--- config.mk ---
export PLATFORM = ihp-sg13g2
export DESIGN_NAME = reg_file_direct_backend_flat
export DESIGN_NICKNAME = d
export VERILOG_FILES = /design/src/rtl/reg_file_direct_backend_if.sv /design/src/rtl/reg_file_direct_backend.sv /design/src/flat_wrapper.sv
export SDC_FILE = /design/constraint.sdc
export NUM_CORES = 2
export LEC_CHECK = 0
export BUFFER_PORTS_ARGS = -buffer_cell sg13g2_buf_2
export CORE_MARGIN = 25
export CORE_UTILIZATION = 53
export DETAILED_ROUTE_END_ITERATION = 6
export GPL_ROUTABILITY_DRIVEN = 0
export PLACE_DENSITY = 0.82
export SETUP_SLACK_MARGIN = 0.2
export SLEW_MARGIN = 20
export SYNTH_ARGS = -nofsm -noshare
export SYNTH_HDL_FRONTEND = slang
export SYNTH_SLANG_ARGS = --single-unit
--- constraint.sdc ---
create_clock -name clk -period 14.8 [get_ports clk]
set_input_delay 1.48 -clock clk [delete_from_list [all_inputs] [get_ports clk]]
set_output_delay 1.48 -clock clk [all_outputs]
set_load 0.05 [all_outputs]
--- src/rtl/reg_file_direct_backend_if.sv ---
// Direct-access register file interface: per-register write lanes from the
// master, and all register contents returned combinationally by the slave.
interface ifc_reg_file_direct_access #(
  parameter int unsigned REGISTER_WIDTH = 32,
  parameter int unsigned NUM_REGISTERS  = 16
);
  logic [NUM_REGISTERS-1:0][REGISTER_WIDTH-1:0] write_data;
  logic [NUM_REGISTERS-1:0]                     write_req;
  logic [NUM_REGISTERS-1:0][REGISTER_WIDTH-1:0] read_data;

  modport master (
    output write_data,
    output write_req,
    input  read_data
  );

  modport slave (
    input  write_data,
    input  write_req,
    output read_data
  );
endinterface

--- src/rtl/reg_file_direct_backend.sv ---
// Register-file backend: zero-latency direct-access port plus an addressed
// req/ack bus port with byte-strobed writes. The direct port wins any
// same-register write collision; the bus write retries until it is clear.
module reg_file_direct_backend #(
  parameter int unsigned REGISTER_WIDTH = 32,
  parameter int unsigned NUM_REGISTERS  = 16,
  parameter logic [NUM_REGISTERS-1:0][REGISTER_WIDTH-1:0] RESET_VALUES = '0,
  parameter logic [NUM_REGISTERS-1:0] RO_MASK = '0,
  parameter int unsigned ADDR_W = $clog2(NUM_REGISTERS)
) (
  input  logic                        clk,
  input  logic                        rst,
  ifc_reg_file_direct_access.slave    reg_if,
  input  logic                        bus_req,
  input  logic                        bus_we,
  input  logic [ADDR_W-1:0]           bus_addr,
  input  logic [REGISTER_WIDTH-1:0]   bus_wdata,
  input  logic [REGISTER_WIDTH/8-1:0] bus_wstrb,
  output logic                        bus_ack,
  output logic                        bus_err,
  output logic [REGISTER_WIDTH-1:0]   bus_rdata,
  output logic [NUM_REGISTERS-1:0]    reg_updated
);

  localparam int unsigned NUM_BYTES = REGISTER_WIDTH / 8;

  localparam logic [0:0] StIdle = 1'b0;
  localparam logic [0:0] StResp = 1'b1;

  logic [NUM_REGISTERS-1:0][REGISTER_WIDTH-1:0] regs_q, regs_d;
  logic [NUM_REGISTERS-1:0]                     upd_q, upd_d;
  logic [0:0]                                   state_q, state_d;
  logic                                         err_q, err_d;
  logic [REGISTER_WIDTH-1:0]                    rdata_q, rdata_d;

  logic                      addr_ok;
  logic                      conflict;
  logic                      accept;
  logic                      bus_wr_commit;
  logic [REGISTER_WIDTH-1:0] sel_data;
  logic [REGISTER_WIDTH-1:0] byte_mask;

  assign reg_if.read_data = regs_q;

  // The range check only exists when the index space exceeds the register count.
  generate
    if ((1 << ADDR_W) > NUM_REGISTERS) begin : g_range
      assign addr_ok = (32'(bus_addr) < NUM_REGISTERS);
    end else begin : g_full
      assign addr_ok = 1'b1;
    end
  endgenerate

  // Select the addressed register and detect a competing direct write to it.
  always_comb begin
    sel_data = '0;
    conflict = 1'b0;
    for (int unsigned i = 0; i < NUM_REGISTERS; i++) begin
      if (bus_addr == ADDR_W'(i)) begin
        sel_data = regs_q[i];
        conflict = reg_if.write_req[i] & ~RO_MASK[i];
      end
    end
  end

  // Expand byte strobes into a per-bit write mask.
  always_comb begin
    byte_mask = '0;
    for (int unsigned b = 0; b < NUM_BYTES; b++) begin
      byte_mask[b*8 +: 8] = {8{bus_wstrb[b]}};
    end
  end

  // Out-of-range requests are always accepted; in-range writes wait out conflicts.
  assign accept        = (state_q == StIdle) & bus_req & ~(bus_we & addr_ok & conflict);
  assign bus_wr_commit = accept & bus_we & addr_ok;

  // Register next state: direct lanes, then a granted bus write (never the same lane).
  always_comb begin
    regs_d = regs_q;
    upd_d  = '0;
    for (int unsigned i = 0; i < NUM_REGISTERS; i++) begin
      if (reg_if.write_req[i] && !RO_MASK[i]) begin
        regs_d[i] = reg_if.write_data[i];
        upd_d[i]  = 1'b1;
      end
    end
    for (int unsigned i = 0; i < NUM_REGISTERS; i++) begin
      if (bus_wr_commit && (bus_addr == ADDR_W'(i))) begin
        regs_d[i] = (regs_q[i] & ~byte_mask) | (bus_wdata & byte_mask);
        upd_d[i]  = 1'b1;
      end
    end
  end

  // Bus FSM: capture the response on accept, present it for one cycle in RESP.
  always_comb begin
    state_d = state_q;
    err_d   = err_q;
    rdata_d = rdata_q;
    case (state_q)
      StIdle: begin
        if (accept) begin
          state_d = StResp;
          err_d   = ~addr_ok;
          // Read-before-write: sel_data is the pre-edge register value.
          rdata_d = (bus_we || !addr_ok) ? '0 : sel_data;
        end
      end
      StResp: begin
        state_d = StIdle;
        err_d   = 1'b0;
        rdata_d = '0;
      end
      default: begin
        state_d = StIdle;
      end
    endcase
  end

  // State registers with asynchronous reset.
  always_ff @(posedge clk or posedge rst) begin
    if (rst) begin
      regs_q  <= RESET_VALUES;
      upd_q   <= '0;
      state_q <= StIdle;
      err_q   <= 1'b0;
      rdata_q <= '0;
    end else begin
      regs_q  <= regs_d;
      upd_q   <= upd_d;
      state_q <= state_d;
      err_q   <= err_d;
      rdata_q <= rdata_d;
    end
  end

  assign bus_ack     = (state_q == StResp);
  assign bus_err     = err_q;
  assign bus_rdata   = rdata_q;
  assign reg_updated = upd_q;

endmodule

--- src/flat_wrapper.sv ---
// flat-port wrapper written by rule: the top's interface ports become plain ports
module reg_file_direct_backend_flat 
#(
  parameter int unsigned REGISTER_WIDTH = 32,
  parameter int unsigned NUM_REGISTERS  = 16,
  parameter logic [NUM_REGISTERS-1:0][REGISTER_WIDTH-1:0] RESET_VALUES = '0,
  parameter logic [NUM_REGISTERS-1:0] RO_MASK = '0,
  parameter int unsigned ADDR_W = $clog2(NUM_REGISTERS)
)
  (clk, rst, bus_req, bus_we, bus_addr, bus_wdata, bus_wstrb, bus_ack, bus_err, bus_rdata, reg_updated, reg_if_write_data, reg_if_write_req, reg_if_read_data);
  ifc_reg_file_direct_access #(.REGISTER_WIDTH(REGISTER_WIDTH), .NUM_REGISTERS(NUM_REGISTERS)) reg_if_i ();
  input  logic clk;
  input  logic rst;
  input  logic bus_req;
  input  logic bus_we;
  input  logic [ADDR_W-1:0] bus_addr;
  input  logic [REGISTER_WIDTH-1:0] bus_wdata;
  input  logic [REGISTER_WIDTH/8-1:0] bus_wstrb;
  output logic bus_ack;
  output logic bus_err;
  output logic [REGISTER_WIDTH-1:0] bus_rdata;
  output logic [NUM_REGISTERS-1:0] reg_updated;
  input wire logic [$bits(reg_if_i.write_data)-1:0] reg_if_write_data;
  input wire logic [$bits(reg_if_i.write_req)-1:0] reg_if_write_req;
  output wire logic [$bits(reg_if_i.read_data)-1:0] reg_if_read_data;
  assign reg_if_i.write_data = reg_if_write_data;
  assign reg_if_i.write_req = reg_if_write_req;
  assign reg_if_read_data = reg_if_i.read_data;
  reg_file_direct_backend #(.REGISTER_WIDTH(REGISTER_WIDTH), .NUM_REGISTERS(NUM_REGISTERS), .RESET_VALUES(RESET_VALUES), .RO_MASK(RO_MASK), .ADDR_W(ADDR_W)) u_core (.clk(clk), .rst(rst), .reg_if(reg_if_i), .bus_req(bus_req), .bus_we(bus_we), .bus_addr(bus_addr), .bus_wdata(bus_wdata), .bus_wstrb(bus_wstrb), .bus_ack(bus_ack), .bus_err(bus_err), .bus_rdata(bus_rdata), .reg_updated(reg_updated));
endmodule
# == After elaboration in Yosys (flattened, before gate mapping) ==
# Cells that the tools add are included.
# word_totals
regBits,562
in_bits,572
wordCells,212
output_inout_bits,562
# op_classes
bitwise,40
n_reduce_logical,33
eq_ne,16
muxes,103
# ops
op,count
two-way mux 32 bit,50
AND 32 bit,17
OR 32 bit,16
case mux 32 bit (2 select lines),1
two-way mux 1 bit,50
"== test 4 bit, second input constant",8
inverter 32 bit,1
nonzero test 2 bit,16
"== test 4 x 3 -> 1 bit, second input constant",4
logical AND 1 bit,16
"== test 4 x 2 -> 1 bit, second input constant",2
AND 1 bit,4
"== test 4 x 1 -> 1 bit, second input constant",1
zero test 4 bit,1
case mux 1 bit (2 select lines),2
"!= test 2 x 1 -> 1 bit, second input constant",1
inverter 1 bit,2

# == Longest topological paths before layout ==
# depth
ltp_word,23
mapped_depth,14
mapped_depth_nobuf,6

# == Worst setup path after synthesis ==
# No wires, ideal clock.
# synth_timing
path_kind,in2reg
start,input bus_addr[1]
end,register u_core.rdata_q[0] (netlist: u_core.bus_rdata[0])
required_ns,14.681
slack_ns,11.959
setup_time_ns,0.119
t_arrival_ns,2.722
path_stages,14
path_buffers,8
path_cell_list,buf_8 > nor2b_2 > buf_8 > and2_1 > buf_4 > a221oi_1 > buf_2 > nand4_1 > buf_4 > buf_16 > a21o_1 > buf_4 > buf_8 > a21o_1
# synth_via
elab_chain_len,21
word_cells_on_any_way,55
classes_between,16 x eq/ne; 35 x mux; 3 x bitwise; 1 x reduce/logical
# synth_rtl
item,line,source
"start, declared",flat_wrapper.sv:16,input logic [ADDR_W-1:0] bus_addr;
zero test 4 bit,reg_file_direct_backend.sv:59,if (bus_addr == ADDR_W'(i)) begin
two-way mux 1 bit (16 in series),reg_file_direct_backend.sv:59,
AND 1 bit,reg_file_direct_backend.sv:75,assign accept = (state_q == StIdle) & bus_req & ~(bus_we & addr_ok & conflict);
inverter 1 bit,reg_file_direct_backend.sv:75,
AND 1 bit,reg_file_direct_backend.sv:75,
!= test 2 x 1 -> 1 bit (no source line),--,
"end signal, assigned",reg_file_direct_backend.sv:134,rdata_q <= rdata_d;
"end, declared",reg_file_direct_backend.sv:34,"logic [REGISTER_WIDTH-1:0] rdata_q, rdata_d;"
# Several ways; a longest one is shown, not always the timed one. The select of a mux whose other input is x is not followed.
# A chain may end at the register's enable or synchronous reset.

# == Worst setup path in the final report ==
# layout_timing
start,input bus_addr[2]
end,"register u_core.regs_q, in the netlist u_core.reg_if.read_data[78]"
# layout_via
elab_chain_len,23
word_cells_on_any_way,39
classes_between,15 x eq/ne; 17 x mux; 4 x bitwise; 3 x reduce/logical
# layout_rtl
item,line,source
zero test 4 bit,reg_file_direct_backend.sv:59,
two-way mux 1 bit (16 in series),reg_file_direct_backend.sv:59,
AND 1 bit,reg_file_direct_backend.sv:75,
inverter 1 bit,reg_file_direct_backend.sv:75,
AND 1 bit,reg_file_direct_backend.sv:75,
AND 1 bit,reg_file_direct_backend.sv:76,assign bus_wr_commit = accept & bus_we & addr_ok;
logical AND 1 bit *,reg_file_direct_backend.sv:89,if (bus_wr_commit && (bus_addr == ADDR_W'(i))) begin
two-way mux 32 bit or nonzero test 2 bit (tied branches),--,
"end signal, assigned",reg_file_direct_backend.sv:130,regs_q <= regs_d;
"end, declared",reg_file_direct_backend.sv:30,"logic [NUM_REGISTERS-1:0][REGISTER_WIDTH-1:0] regs_q, regs_d;"
# Mark *: on every way between the ends. The rest lies on a longest branch, timed or not.

==> qor.yml <==
status: "finished, violations left"
violations: "max-fanout violations"
p_per_area_nw_per_um2: 62.3
synth_area_leaders: "dfrbpq_1 (46%), a221oi_1 (12%), nor2_1 (4.8%), o21ai_1 (4.2%), inv_1 (3.2%)"
syn2layout_area_growth_pct: 22.8
drt-metal2-wl_um: 111000
path_max_fanout: 8
synth_top_area_share_pct: 46.0
hpwl_um: 246000
post-cts-setup-buffers: 0
die-height_um: 386
drive_gt1_share_pct: 24.3
grt_pass1_wl_um: 372000
synth_area_leader_cell: "dfrbpq_1"
layout_commonest_cell: "buf_2"
slew_viol_final: 0
syn-num-nets: 4419
ir_drop_uv: 1690
maxCapViolCount: 0
cts_hold_buffers: 0
die-area_um2: 149000
antenna_cells: 0
start_util_pct: 53.7
hold_viol: 0
drtIter0Drc: 5608
clockBufferDepth: 3
maxUsedRoutingLayer: "Metal5"
cp-end-kind: "register"
cts-root-buf: "buf_16"
final_cell_mix: "buf_2 (1132), dfrbpq_1 (561), buf_1 (522)"
startpoint: "bus_addr[2]"
cts_tree: "built"
grt_max_degree: 17
register_area_um2: 27500
cp_data_required_time_ns: 14.98
tap_cells: 0
fin_crit_ns: 4.41
fillers: 5616
tns_ns: 0
cp_data_arrival_time_ns: 4.59
htreeDepth: 4
port-buffer-count: 1132
hold_start: "u_core.bus_rdata[1]"
endpoint: "u_core.reg_if.read_data[78]"
grt.total_usage_pct: 23.9
tightest_slew_ns: 1.15
cts_sinks: 561
drv_fanout: 1
io_pins: 1134
setup_viol: 0
routedWlPerCell_um: 55.9
wl_um: 287000
final_cells: 5136
fin_nets: 5699
reg2regPathDepth: 7
drc_errors: 0
core_um2: 111000
multi_input_area_um2: 25500
grt-ovfl-total: 0
placementRows: 88
die_w_um: 386
grt_pass1_vias: 35800
synth.avg_cell_area_um2: 15.5
syn_area_um2: 59800
clock_latency_ns: 0.35
drt.antenna.violating_nets: 0
maxSlewHeadroom_pct: 54.2
wl_metal3_um: 135000
finClkSkew_ns: 0.0149
rrSetupSlack_ns: 11.79
yosys_warnings: 1
period_share_pct: 29.8
num_vias: 39700
synthDistinctLibCells: 35
ys_seq_area_share_pct: 46.0
synthCells: 3847
cts_resized: 0
p_leak_nw: 2870
antenna_found_initial: 4
hp-class: "register to register"
rsz0062_at_grt: "false"
reg2reg_from: "u_core.bus_ack"
numCtsBuffers: 88
path_class: "input port to register"
regToRegEndpoint: "u_core.reg_if.read_data[150]"
vias_per_cell: 7.73
ys_ff_latch: 561
first_pass_iters: 6
dp_cells: 5037
path_clk_slew_ns: 0.02
wl_metal4_um: 34500
fmax_ghz: 0.227
start_kind: "input port"
-- worst max-delay path: stages --
cell and delay, ns:
buf_2 0.10, buf_1 0.22, nor2_1 0.14, and2_1 0.20, a221oi_1 0.43, nand4_1 0.44, buf_1 0.23, nor3_1 0.43
buf_1 0.32, buf_1 0.22, buf_1 0.22, a221oi_1 0.13
-- worst min path at each step --
stage / endpoint / slack, ns / depth (start not counted)
3_5_place_dp: u_core.bus_rdata[6] / 0.29 / 2
2_1_floorplan: u_core.bus_rdata[11] / 0.42 / 2
6_report: u_core.bus_rdata[1] / 0.29 / 2
4_1_cts: u_core.bus_rdata[1] / 0.30 / 2
5_1_grt: u_core.bus_rdata[6] / 0.31 / 2
3_3_place_gp: u_core.bus_rdata[1] / 0.29 / 2
-- cell families after synthesis --
| kind of cell | Yosys count | share of synthesized area [%] |
|---|---|---|
| buf+inv | 816 | 11.4 |
| other cells | 1 | 0.0121 |
| compound gates | 1001 | 20.3 |
| flops | 561 | 46.0 |
| mux | 50 | 1.52 |
| simple gates | 1418 | 20.8 |
-- flip-flops by register name, summed over array words and instances (netlist names) --
signal and count:
u_core.bus_ack 1, u_core.bus_rdata 32, u_core.reg_if.read_data 512, u_core.reg_updated 16
-- cells in the mapped netlist --
master,number
buf_4,76
nor3_2,1
buf_1,240
nand3b_1,9
nor2_1,397
nor3_1,104
nor2_2,1
nand2b_1,193
nand3_1,43
nor4_2,9
inv_1,351
and4_1,26
o21ai_1,278
nand2_1,105
a22oi_1,162
nand2_2,2
nor2b_1,209
mux2_1,50
and2_1,75
a221oi_1,489
nor4_1,50
nand4_1,30
buf_8,37
inv_2,1
or3_1,2
tielo,1
and3_1,9
buf_16,4
buf_2,107
or2_1,150
a21oi_2,2
a21oi_1,38
nor2b_2,3
a21o_1,32
dfrbpq_1,561
-- area by class of cell --
type / count / area share (%)
Inverter: 352 / 2.61
Clock buffer: 98 / 6.05
Sequential cell: 561 / 37.4
Multi-Input combinational cell: 2469 / 34.8
Timing Repair Buffer: 1654 / 19.1
Tie cell: 1 / 0.00988
Clock inverter: 1 / 0.00741
-- layer usage --
layer	up-vias	track usage (%)
Metal5	-	1.30
Metal4	455	4.28
Metal3	3837	41.2
Metal2	18800	49.8
Metal1	16600	-
-- power by group --
part	internal (mW)	switching (mW)	total [mW]
Clock	0.961	0.504	1.47
Combinational	0.237	0.577	0.815
Sequential	2.15	0.142	2.30
-- per-stage QoR --
stage | cell area [µm²] | total power, mW | hold slack [ns] | setup WS, ns | utilization (%)
finish | 73400 | 4.58 | 0.295 | 10.39 | 65.9
global route | 73400 | 4.63 | 0.314 | 10.36 | 65.9
CTS | 73400 | 4.52 | 0.297 | 10.66 | 65.9
detailed placement | 69000 | 3.08 | 0.291 | 10.24 | 61.9
global placement | 69000 | 3.07 | 0.288 | 10.44 | 61.9
floorplan | 59800 | 2.79 | 0.424 | 3.70 | -
(Power assumes the default switching activity.)
